--- src/rtl/mem_access_wb_pkg.sv ---
`default_nettype none
// ============================================================================
// Module      : mem_access_wb_pkg
// Description : funct3 access-size codes and LSU state encoding shared by the
//               load/store + writeback stage and its alignment helper.
// Revision    : 1.0  initial release
// ============================================================================
package mem_access_wb_pkg;

    localparam int REG_DATA_WIDTH = 32;
    localparam int REG_ADDR_WIDTH = 5;

    localparam logic [2:0] LSU_B  = 3'd0;
    localparam logic [2:0] LSU_H  = 3'd1;
    localparam logic [2:0] LSU_W  = 3'd2;
    localparam logic [2:0] LSU_BU = 3'd4;
    localparam logic [2:0] LSU_HU = 3'd5;

    typedef enum logic [1:0] {
        LSU_IDLE = 2'd0,
        LSU_REQ  = 2'd1,
        LSU_DONE = 2'd2
    } lsu_state_e;

endpackage
`default_nettype wire

--- src/rtl/mem_access_wb_lsu_align.sv ---
`default_nettype none
// ============================================================================
// Module      : mem_access_wb_lsu_align (lsu_align)
// Description : Combinational legality check, byte-enable and store-lane
//               generation, plus load-data extraction and extension.
// Revision    : 1.0  initial release
// ============================================================================
module mem_access_wb_lsu_align
    import mem_access_wb_pkg::*;
(
    input  logic [2:0]                st_funct3_i,
    input  logic [1:0]                st_addr_lo_i,
    input  logic                      st_we_i,
    input  logic [REG_DATA_WIDTH-1:0] st_data_i,
    output logic                      legal_o,
    output logic [3:0]                be_o,
    output logic [REG_DATA_WIDTH-1:0] wdata_o,
    input  logic [2:0]                ld_funct3_i,
    input  logic [1:0]                ld_addr_lo_i,
    input  logic [REG_DATA_WIDTH-1:0] ld_rdata_i,
    output logic [REG_DATA_WIDTH-1:0] ld_data_o
);

    logic [REG_DATA_WIDTH-1:0] w_shifted;

    always_comb begin
        legal_o = 1'b0;
        be_o    = 4'b0000;
        wdata_o = st_data_i;
        case (st_funct3_i)
            LSU_B: begin
                legal_o = 1'b1;
                be_o    = 4'b0001 << st_addr_lo_i;
                wdata_o = {4{st_data_i[7:0]}};
            end
            LSU_H: begin
                legal_o = ~st_addr_lo_i[0];
                be_o    = 4'b0011 << {st_addr_lo_i[1], 1'b0};
                wdata_o = {2{st_data_i[15:0]}};
            end
            LSU_W: begin
                legal_o = (st_addr_lo_i == 2'b00);
                be_o    = 4'b1111;
            end
            // Unsigned variants only make sense for loads.
            LSU_BU: begin
                legal_o = ~st_we_i;
                be_o    = 4'b0001 << st_addr_lo_i;
            end
            LSU_HU: begin
                legal_o = ~st_we_i & ~st_addr_lo_i[0];
                be_o    = 4'b0011 << {st_addr_lo_i[1], 1'b0};
            end
            default: legal_o = 1'b0;
        endcase
    end

    always_comb begin
        w_shifted = ld_rdata_i >> {ld_addr_lo_i, 3'b000};
        case (ld_funct3_i)
            LSU_B:   ld_data_o = {{24{w_shifted[7]}}, w_shifted[7:0]};
            LSU_H:   ld_data_o = {{16{w_shifted[15]}}, w_shifted[15:0]};
            LSU_BU:  ld_data_o = {24'd0, w_shifted[7:0]};
            LSU_HU:  ld_data_o = {16'd0, w_shifted[15:0]};
            default: ld_data_o = w_shifted;
        endcase
    end

endmodule
`default_nettype wire

--- src/rtl/mem_access_wb.sv ---
`default_nettype none
// ============================================================================
// Module      : mem_access_wb
// Description : Load/store access + writeback stage. Runs a req/ack handshake
//               to a wait-stated data memory and drives the register-file port.
// Revision    : 1.0  initial release
// ============================================================================
module mem_access_wb
    import mem_access_wb_pkg::*;
#(
    parameter int TIMEOUT = 16
) (
    input  logic                      clk,
    input  logic                      rst,
    input  logic                      data_ce_i,
    input  logic                      data_we_i,
    input  logic [2:0]                funct3_i,
    input  logic [REG_DATA_WIDTH-1:0] data_addr_i,
    input  logic [REG_DATA_WIDTH-1:0] data_i,
    input  logic [REG_DATA_WIDTH-1:0] wb_data_i,
    input  logic                      memtoreg_i,
    input  logic                      regwrite_i,
    input  logic [REG_ADDR_WIDTH-1:0] rd_i,
    output logic                      bus_req_o,
    output logic                      bus_we_o,
    output logic [3:0]                bus_be_o,
    output logic [REG_DATA_WIDTH-1:0] bus_addr_o,
    output logic [REG_DATA_WIDTH-1:0] bus_wdata_o,
    input  logic                      bus_ack_i,
    input  logic [REG_DATA_WIDTH-1:0] bus_rdata_i,
    output logic                      stall_o,
    output logic                      rf_we_o,
    output logic [REG_ADDR_WIDTH-1:0] rf_waddr_o,
    output logic [REG_DATA_WIDTH-1:0] rf_wdata_o,
    output logic                      err_o
);

    localparam int CNT_W = $clog2(TIMEOUT + 1);

    lsu_state_e                state_q, state_d;
    logic [CNT_W-1:0]          cnt_q, cnt_d;
    logic                      req_q, req_d;
    logic                      we_q, we_d;
    logic [3:0]                be_q, be_d;
    logic [REG_DATA_WIDTH-1:0] addr_q, addr_d;
    logic [REG_DATA_WIDTH-1:0] wdata_q, wdata_d;
    logic [2:0]                funct3_q, funct3_d;
    logic [REG_DATA_WIDTH-1:0] rdata_q, rdata_d;
    logic                      tout_q, tout_d;

    logic                      w_legal;
    logic [3:0]                w_be;
    logic [REG_DATA_WIDTH-1:0] w_wdata;
    logic [REG_DATA_WIDTH-1:0] w_ld_data;
    logic                      w_rd_nz;

    mem_access_wb_lsu_align u_lsu_align (
        .st_funct3_i  (funct3_i),
        .st_addr_lo_i (data_addr_i[1:0]),
        .st_we_i      (data_we_i),
        .st_data_i    (data_i),
        .legal_o      (w_legal),
        .be_o         (w_be),
        .wdata_o      (w_wdata),
        .ld_funct3_i  (funct3_q),
        .ld_addr_lo_i (addr_q[1:0]),
        .ld_rdata_i   (rdata_q),
        .ld_data_o    (w_ld_data)
    );

    assign w_rd_nz     = (rd_i != '0);
    assign bus_req_o   = req_q;
    assign bus_we_o    = we_q;
    assign bus_be_o    = be_q;
    assign bus_addr_o  = {addr_q[REG_DATA_WIDTH-1:2], 2'b00};
    assign bus_wdata_o = wdata_q;
    assign rf_waddr_o  = rd_i;

    always_comb begin
        state_d    = state_q;
        cnt_d      = cnt_q;
        req_d      = req_q;
        we_d       = we_q;
        be_d       = be_q;
        addr_d     = addr_q;
        wdata_d    = wdata_q;
        funct3_d   = funct3_q;
        rdata_d    = rdata_q;
        tout_d     = tout_q;
        stall_o    = 1'b0;
        rf_we_o    = 1'b0;
        rf_wdata_o = wb_data_i;
        err_o      = 1'b0;

        case (state_q)
            LSU_IDLE: begin
                if (data_ce_i) begin
                    if (w_legal) begin
                        stall_o  = 1'b1;
                        state_d  = LSU_REQ;
                        req_d    = 1'b1;
                        we_d     = data_we_i;
                        be_d     = w_be;
                        addr_d   = data_addr_i;
                        wdata_d  = w_wdata;
                        funct3_d = funct3_i;
                        cnt_d    = '0;
                        tout_d   = 1'b0;
                    end else begin
                        err_o = 1'b1;
                    end
                end else begin
                    rf_we_o = regwrite_i & w_rd_nz;
                end
            end
            LSU_REQ: begin
                stall_o = 1'b1;
                if (bus_ack_i) begin
                    rdata_d = bus_rdata_i;
                    state_d = LSU_DONE;
                    req_d   = 1'b0;
                    we_d    = 1'b0;
                    be_d    = 4'b0000;
                end else if (cnt_q == CNT_W'(TIMEOUT - 1)) begin
                    // This is the TIMEOUT-th request cycle with no ack.
                    err_o   = 1'b1;
                    tout_d  = 1'b1;
                    state_d = LSU_DONE;
                    req_d   = 1'b0;
                    we_d    = 1'b0;
                    be_d    = 4'b0000;
                end else begin
                    cnt_d = cnt_q + CNT_W'(1);
                end
            end
            LSU_DONE: begin
                state_d = LSU_IDLE;
                if (!we_q && !tout_q) begin
                    rf_we_o    = regwrite_i & memtoreg_i & w_rd_nz;
                    rf_wdata_o = memtoreg_i ? w_ld_data : wb_data_i;
                end
            end
            default: state_d = LSU_IDLE;
        endcase

        // Nothing commits or stalls while the stage is being reset.
        if (rst) begin
            stall_o = 1'b0;
            rf_we_o = 1'b0;
            err_o   = 1'b0;
        end
    end

    always_ff @(posedge clk) begin
        if (rst) begin
            state_q  <= LSU_IDLE;
            cnt_q    <= '0;
            req_q    <= 1'b0;
            we_q     <= 1'b0;
            be_q     <= 4'b0000;
            addr_q   <= '0;
            wdata_q  <= '0;
            funct3_q <= 3'd0;
            rdata_q  <= '0;
            tout_q   <= 1'b0;
        end else begin
            state_q  <= state_d;
            cnt_q    <= cnt_d;
            req_q    <= req_d;
            we_q     <= we_d;
            be_q     <= be_d;
            addr_q   <= addr_d;
            wdata_q  <= wdata_d;
            funct3_q <= funct3_d;
            rdata_q  <= rdata_d;
            tout_q   <= tout_d;
        end
    end

endmodule
`default_nettype wire
--- config.mk ---
export PLATFORM = asap7
export DESIGN_NAME = mem_access_wb
export DESIGN_NICKNAME = d
export VERILOG_FILES = /design/src/rtl/mem_access_wb_pkg.sv /design/src/rtl/mem_access_wb_lsu_align.sv /design/src/rtl/mem_access_wb.sv
export SDC_FILE = /design/constraint.sdc
export NUM_CORES = 1
export LEC_CHECK = 0
export BUFFER_PORTS_ARGS = -buffer_cell BUFx2_ASAP7_75t_R
export CORE_MARGIN = 1
export CORE_UTILIZATION = 47
export CORNER = BC
export CTS_BUF_LIST = BUFx16f_ASAP7_75t_R
export DETAILED_ROUTE_END_ITERATION = 10
export MAX_ROUTING_LAYER = M5
export PLACE_DENSITY = 0.8
export SLEW_MARGIN = 15
export SYNTH_ARGS = -nofsm -noshare
export SYNTH_HDL_FRONTEND = slang
export SYNTH_HIERARCHICAL = 1
export SYNTH_MINIMUM_KEEP_SIZE = 0
export SYNTH_SLANG_ARGS = --single-unit
--- constraint.sdc ---
# times in ps, capacitances in fF
create_clock -name clk -period 200 [get_ports clk]
set_input_delay 20 -clock clk [delete_from_list [all_inputs] [get_ports clk]]
set_output_delay 20 -clock clk [all_outputs]
set_load 5 [all_outputs]
==> summary.txt, run 1 <==
Core area - 200.9 sq um
Post-DRT Antenna Nets - 0
TritonCTS clock tree - done
RSZ-0062 raised after global routing - yes
DRT Pass-1 Iters - 4
FMAX - 3.847 GHz
Cell area after technology mapping - 96.88 sq um
Post-synth ARST share - 0
Fin crit share - 1.300
Clock skew - 5.945 ps
Setup Crit Path Kind - reg2out
Worst-case clock buffer depth - 2
Sequential Power Share - 0.330
Die width - 16.36 um
Failing checks - negative setup slack
Post-synth top area share - 0.3401
Setup violators final - 48
Hold/Removal Path Class - in2reg
Vias - 8565
Crit-path slowest cell - DFFHQNx1
Main synth FF type - DFFHQNx1
Antenna diodes - 0
Worst Setup Start Kind - register
Ys Warns - 33
Final worst slack - -59.93 ps
Routed len/inst - 1.973 um
Synth Instances - 853
Final Hold Fails - 0
Largest net degree at the start of global routing - 53
Complex-gate fraction of the synthesized area - 0.2859
Non-Filler Cell Area, Final - 132.7 sq um
Crit Path Max Fanout - 24
Switching pwr - 0.0007837 W
Seq/Total Area, Yosys - 0.3401
Leakage power - 97.73 nW
Status - finished, violations left
Yosys reg bits - 113
Area leader, netlist - DFFHQNx1
Worst Tran Pin Value - 92.48 ps
Synth area leaders - DFFHQNx1, OA211x2, AO21x1
Dpl cells - 1151
XOR/XNOR Fraction of Synth Area - 0
H-tree levels - 4
Post-synthesis simple-gate area fraction - 0.2296
Initial Util - 0.4822
Most common cell in the netlist - INVx1
# clock sinks - 113
Critical Path AT - 240 ps
Full die area - 267.6 sq um
Ports - 253
Placer congestion estimate - 0.6533
P per Cell Area - 21760 nW/um^2
Relative slew slack - 0.7110
Area occupied by multi-input gates - 50.87 sq um
Register area - 32.95 sq um
Total GRT Usage - 0.1416
CTS Buf Count - 17
Avg Inst Size Synth - 0.1136 sq um
DRC - 0
Final Util - 0.6603
Main combinational cell family by area after synthesis - compound AO/OA/AOI/OAI gates
CTS clk-pin slew, worst paths - 8 ps
Final hold slack - 5.495 ps
Number of fill cells in the layout - 1044
Final Critical Period - 259.9 ps
Vias in the first global route - 8046
Synth unique cells - 31
Placed inst area - 115.2 sq um
DRT iter0 DRCs - 256
Pre-CTS setup slack - -21.45 ps
Area grow syn2layout - 36.93%
Floorplan row count - 52
CP max stage delay - 37 ps
Adder-cell share of the synthesized area - 0
Buffers & Inverters on Critical Path - 3
Share of cells above drive strength 1 - 0.6376
Worst EP required - 180 ps
Max cap viols - 0
Final Slew Violations - 0
Finished Layout Cells - 1285
CP Cell Sequence - INVx2 -> AND2x4 -> AOI211x1 -> AOI211x1 -> BUFx6f -> AO221x2 -> AND2x2 -> AO21x2 -> BUFx6f
Switching share of total power - 0.2714
Pint - 0.002103 W
First-pass GRT wire length - 3805 um
Die H - 16.36 um
CP top delay family - compound AO/OA/AOI/OAI gates
Clock network power share - 0.430
Final net count - 1311
Clock Latency Late Sink - 47 ps
DRT Wirelength - 2535 um
Grt total ovfl - 0
Combinational share of power - 0.240
Max VDD drop - 10.67 mV
Crit. End Element - output port
Post-DP HPWL - 1747 um
Port Buffers - 250
Vias per cell - 6.665
CTS root buf - BUFx16f
Post-synth top cells - INVx1, AO21x1, DFFHQNx1
-- layer usage --
layer,GRT usage,routed length [um]
M3,0.2117,1170
M4,0.04517,309
M6,-,0
M5,0.04612,167
M7,-,0
M2,0.2313,888
-- per-stage QoR --
step                      power, W  setup TNS, ps
after floorplan           0.001445         -250.5
after global placement    0.001586         -446.0
after detailed placement  0.001590         -503.0
after CTS                 0.002875          -1721
after global routing      0.002950          -2128
final                     0.002887          -1818
-- worst paths after layout --
kind              slack [ps]                      from                  endpoint  depth (start not counted)
setup / recovery         -60    addr_q[1]$_SDFFE_PP0P_            rf_wdata_o[26]                          9
hold / removal             5           data_addr_i[27]   addr_q[27]$_SDFFE_PP0P_                          3
setup reg to reg          -3   state_q[0]$_SDFFE_PP0P_  rdata_q[27]$_SDFFE_PP0P_                          9
hold reg to reg           41  bus_be_o[1]$_SDFFE_PP0P_  bus_be_o[1]$_SDFFE_PP0P_                          1
-- area by class of cell --
cell class              instances  area share
tie cells                       2   0.0006594
flip-flops and latches        113      0.2484
clock buffers                  17     0.04110
repair buffers                401      0.2546
clock inverters                15    0.007363
multi-input cells             510      0.3834
inverters                     123     0.04154
well taps                     104     0.02286
-- layout by cell type (no fill, tap or decap), types with 7 or more instances in the layout --
cell type / count
BUFx2: 304
INVx1: 118
DFFHQNx1: 113
OA211x2: 107
AND2x2: 96
AO21x1: 95
OR2x2: 73
BUFx3: 52
NAND2x1: 38
BUFx6f: 32
AO21x2: 21
BUFx16f: 17
AND3x1: 16
AO221x1: 15
INVx2: 13
AOI211x1: 7
-- tightest hold or removal path: stages --
cell and delay [ps]:
BUFx2 10, BUFx2 12, OA211x2 21
-- power groups by stage --
stage	combinational [W]	sequential, W	clock, W
after floorplan	0.000475	0.000970	0
final	0.000694	0.000953	0.00124
after CTS	0.000675	0.000953	0.00125
after global placement	0.000615	0.000971	0
after detailed placement	0.000618	0.000972	0
after global routing	0.000720	0.000954	0.00128
-- state kept, by name (all words and copies together), names as in the netlist --
signal	flops
tout_q	1
bus_req_o	1
bus_be_o	4
bus_we_o	1
rdata_q	32
funct3_q	3
cnt_q	5
state_q	2
addr_q	32
bus_wdata_o	32
-- logic make-up (layout without fill, tap and decap cells) --
family	count (synthesis)	in the layout
compound gates	258	258
simple gates	252	252
flops	113	113
other cells	1	2
buf+inv	229	556
-- repair_timing --
item,CTS,global route
pin swaps,8,8
resized for setup,66,23
endpoints found under the setup margin,35,71
cloned,4,8
setup buffers,9,8
hold endpoints to repair,76,0
hold buffers,74,0
(Power assumes the default switching activity.)
==> run 2: changes to the inputs <==
SKIP_CTS_REPAIR_TIMING = 1   (was unset)
==> run 2 against run 1 <==
Effect of this change: the flow still finishes with violations (negative setup slack); clock power is essentially flat; critical path type unchanged; via count decreased by 3.0%; maximum frequency down 0.41%; critical path depth stayed put; routed wire length down 3.8%; setup slack lost 1.1 ps; global-route usage decreased by 1.0 points; sequential power barely moved; die area did not move; first-iteration DRC count down 6.6%.
==> summary.txt, run 2 (synthesized netlist as in run 1, its figures left out) <==
Status - finished, violations left
Failing checks - negative setup slack
H-tree levels - 4
Port Buffers - 250
Post-DP HPWL - 1747 um
Largest net degree at the start of global routing - 53
Fin crit share - 1.305
Final worst slack - -60.99 ps
Placer congestion estimate - 0.6533
Worst Tran Pin Value - 86.21 ps
TritonCTS clock tree - done
Worst reg2reg path startpoint - state_q[1]$_SDFFE_PP0P_
Clock Latency Late Sink - 47 ps
Vias in the first global route - 7440
Register area - 32.97 sq um
Initial Util - 0.4822
Die width - 16.36 um
Routed len/inst - 1.917 um
CTS clk-pin slew, worst paths - 8 ps
Max cap viols - 0
# clock sinks - 113
Total GRT Usage - 0.1313
Most frequent cells in the layout - BUFx2, INVx1, DFFHQNx1
Hold Path Depth - 3
Core area - 200.9 sq um
DRT iter0 DRCs - 239
Area occupied by multi-input gates - 50.80 sq um
Final Util - 0.6487
RSZ-0062 raised after global routing - yes
Critical Path AT - 241 ps
Number of fill cells in the layout - 1068
Power, Total - 0.002870 W
Setup violators final - 56
Final Slew Violations - 0
Worst Hold End - state_q[1]$_SDFFE_PP0P_
Final Hold Fails - 0
R2r endpoint - bus_wdata_o[31]$_SDFFE_PP0P_
Ports - 253
Pre-CTS setup slack - -21.45 ps
Hold/Removal Path Class - in2reg
Crit. End Element - output port
Post-DRT Antenna Nets - 0
Finished Layout Cells - 1272
Vias per cell - 6.533
Clock skew - 5.445 ps
Leakage power - 93.76 nW
Reg2Reg Setup Slack - -6 ps
P per Cell Area - 22020 nW/um^2
First-pass GRT wire length - 3520 um
Dpl cells - 1151
Die H - 16.36 um
Worst-case clock buffer depth - 2
CTS root buf - BUFx16f
R2R depth - 6
Worst Setup Start Kind - register
Crit Path Max Fanout - 24
DRC - 0
Final hold slack - 2.795 ps
Setup Crit Path Kind - reg2out
CTS Buf Count - 17
Grt total ovfl - 0
Full die area - 267.6 sq um
Hold path start - rst
Area grow syn2layout - 34.52%
DRT Wirelength - 2438 um
Worst EP required - 180 ps
Final net count - 1298
Final Critical Period - 261.0 ps
Max VDD drop - 10.71 mV
Commonest non-fill, non-tap cell in the layout - BUFx2
Floorplan row count - 52
DRT Pass-1 Iters - 4
Antenna diodes - 0
Vias - 8310
FMAX - 3.831 GHz
Share of cells above drive strength 1 - 0.6344
Relative slew slack - 0.7306
==> run 2: cell count changes in the layout (fill, tap and decap cells not counted), moves of 2 or more <==
cell and change:
BUFx12f -4, BUFx4 -4, AND2x2 +2, BUFx6f -6, AND2x4 -2, BUFx3 +2
==> run 2: area by class of cell <==
cell class,instances,area share
Inverter,123,0.04229
Tie cell,2,0.0006712
Clock inverter,15,0.007495
Sequential cell,113,0.2529
Timing Repair Buffer,388,0.2417
Tap cell,104,0.02327
Clock buffer,17,0.04184
Multi-Input combinational cell,510,0.3898
==> run 2: worst max-delay path by stage <==
stage	start	to	slack, ps	depth (start not counted)
finish	addr_q[1]$_SDFFE_PP0P_	rf_wdata_o[27]	-61	9
global route	addr_q[1]$_SDFFE_PP0P_	rf_wdata_o[27]	-68	9
CTS	addr_q[1]$_SDFFE_PP0P_	rf_wdata_o[26]	-68	9
detailed placement	addr_q[1]$_SDFFE_PP0P_	rf_wdata_o[26]	-21	9
global placement	addr_q[1]$_SDFFE_PP0P_	rf_wdata_o[26]	-19	9
floorplan	addr_q[1]$_SDFFE_PP0P_	rf_wdata_o[26]	-19	9
==> run 2: report_power, final <==
group          total [W]  internal [W]  switching (W)
registers       0.000953      0.000933      0.0000197
clock network    0.00124      0.000802       0.000438
logic           0.000677      0.000356       0.000321
total            0.00287       0.00209       0.000779
==> run 2: critical path, stage by stage, from the launching register on <==
cell      delay (ps)
DFFHQNx1          38
INVx2             13
AND2x4            17
AOI211x1          13
AOI211x1          13
BUFx6f            22
AO221x2           27
AND2x2            15
AO21x2            17
BUFx2             19
==> run 2: layer usage <==
| metal | wire (um) | GRT usage |
|---|---|---|
| M2 | 866 | 0.2205 |
| M4 | 292 | 0.04311 |
| M7 | 0 | - |
| M5 | 158 | 0.04581 |
| M6 | 0 | - |
| M3 | 1120 | 0.1879 |
==> run 2: stage by stage <==
step	instance area, sq um	setup TNS, ps
after detailed placement	115.2	-503.0
after floorplan	97.38	-250.5
final	130.3	-1849
after global routing	130.3	-2066
after global placement	115.2	-446.0
after CTS	121.6	-2049
==> run 3: changes to the inputs <==
CORE_ASPECT_RATIO = 0.6   (was unset)
SETUP_SLACK_MARGIN = 10.0   (was unset)
==> run 3 against run 2 <==
Effect of this change: the run still ends with negative setup slack unresolved; sequential cell count unchanged; setup slack hardly changed; count of clock-buffer cells in the layout increased by 3; combinational power is 5.0% higher; sequential power hardly changed; critical path depth unchanged; final cell count is 1.8% lower; first-iteration DRC count is 11% higher; sequential share of layout area shrank 0.65 points; clock power is 19% higher; clock skew rose by 2.3 ps; maximum frequency barely moved; critical endpoint is now rf_wdata_o[26]; largest cell class unchanged.
==> summary.txt, run 3 (synthesized netlist as in run 1, its figures left out) <==
Power, Total - 0.003138 W
FMAX - 3.831 GHz
Antenna diodes - 0
Grt total ovfl - 0
Clock network power share - 0.470
Switching share of total power - 0.2777
Total GRT Usage - 0.1450
CP max stage delay - 39 ps
Worst Setup Start Kind - register
CP Cell Sequence - INVx1 -> AND2x4 -> AOI21x1 -> AOI211x1 -> BUFx6f -> AO221x2 -> AND2x2 -> AO21x2 -> BUFx4f
DRT Pass-1 Iters - 4
Post-DRT Antenna Nets - 0
Final Hold Fails - 0
Initial Util - 0.4857
Worst-case clock buffer depth - 2
Vias - 8730
Sequential Power Share - 0.303
Area grow syn2layout - 38.04%
Most frequent cells in the layout - BUFx2, INVx1, DFFHQNx1
Commonest non-fill, non-tap cell in the layout - BUFx2
Full die area - 269.4 sq um
Worst Tran Pin Value - 79.19 ps
Floorplan row count - 40
H-tree levels - 4
Final net count - 1299
DRC - 0
Max cap viols - 0
Critical Path AT - 241 ps
Final Critical Period - 261.0 ps
Crit. End Element - output port
Setup violators final - 51
Status - finished, violations left
Max VDD drop - 13.69 mV
Die H - 13.12 um
Fin crit share - 1.305
Pint - 0.002266 W
CTS Buf Count - 17
DRT Wirelength - 2708 um
Post-DP HPWL - 2000 um
Dpl cells - 1138
Largest net degree at the start of global routing - 34
Vias per cell - 6.990
Worst EP required - 180 ps
Clock skew - 7.732 ps
Finished Layout Cells - 1249
Relative slew slack - 0.7525
Failing checks - negative setup slack
Switching pwr - 0.0008714 W
Clock Latency Late Sink - 47 ps
CTS clk-pin slew, worst paths - 9 ps
TritonCTS clock tree - done
Placer congestion estimate - 0.7059
RSZ-0062 raised after global routing - yes
Final worst slack - -61.03 ps
Routed len/inst - 2.168 um
Crit Path Max Fanout - 24
First-pass GRT wire length - 3844 um
Final Slew Violations - 0
Final hold slack - 0.4540 ps
Hold/Removal Path Class - in2reg
# clock sinks - 113
Vias in the first global route - 7321
CTS root buf - BUFx16f
Ports - 253
P per Cell Area - 23460 nW/um^2
Crit-path slowest cell - DFFHQNx1
Leakage power - 97.10 nW
DRT iter0 DRCs - 265
Share of cells above drive strength 1 - 0.6484
Pre-CTS setup slack - -21.82 ps
Setup Crit Path Kind - reg2out
Die width - 20.54 um
Core area - 199.5 sq um
Port Buffers - 250
Combinational share of power - 0.227
[run 3: power groups by stage]
stage          logic (W)  registers, W  clock network, W
6_report        0.000711      0.000951           0.00148
5_1_grt         0.000737      0.000952           0.00151
4_1_cts         0.000635      0.000951           0.00148
3_5_place_dp    0.000632      0.000973                 0
3_3_place_gp    0.000630      0.000972                 0
2_1_floorplan   0.000477      0.000970                 0
[run 3: layout make-up]
| class | instances | area, sq um |
|---|---|---|
| inverters | 123 | 5.497 |
| well taps | 80 | 2.333 |
| flip-flops and latches | 113 | 32.97 |
| clock buffers | 20 | 6.415 |
| repair buffers | 389 | 33.18 |
| multi-input cells | 510 | 51.13 |
| clock inverters | 12 | 2.129 |
| tie cells | 2 | 0.08748 |
| fillers | 967 | 65.71 |
[run 3: final timing paths]
kind                                       to  slack, ps                     start  cells past startpoint
setup / recovery               rf_wdata_o[26]        -61  rdata_q[23]$_SDFFE_PP0P_                      9
hold reg to reg      bus_be_o[0]$_SDFFE_PP0P_         41  bus_be_o[0]$_SDFFE_PP0P_                      1
hold / removal    bus_wdata_o[7]$_SDFFE_PP0P_        0.5                 data_i[7]                      2
setup reg to reg      addr_q[17]$_SDFFE_PP0P_         -4   state_q[1]$_SDFFE_PP0P_                      7
[run 3: routing by layer]
metal | GRT usage | wire [um] | part of all wire
M6 | - | 0 | 0
M5 | 0.03940 | 126 | 0.047
M2 | 0.2886 | 1104 | 0.41
M4 | 0.06961 | 437 | 0.16
M7 | - | 0 | 0
M3 | 0.1590 | 1040 | 0.38
[run 3: worst max-delay path, delay by kind of cell, from the launching register on]
family | cells | cell delay (ps)
simple gates | 2 | 32
buf+inv | 3 | 50
compound gates | 4 | 72
flops | 1 | 39
[run 3: metrics by stage]
step                  util  setup TNS [ps]  cell area, sq um
floorplan                -          -250.5             97.54
CTS                 0.6222           -2129             124.1
global route        0.6705           -2026             133.7
detailed placement  0.5794          -524.7             115.6
finish              0.6705           -1772             133.7
global placement    0.5794          -462.2             115.6
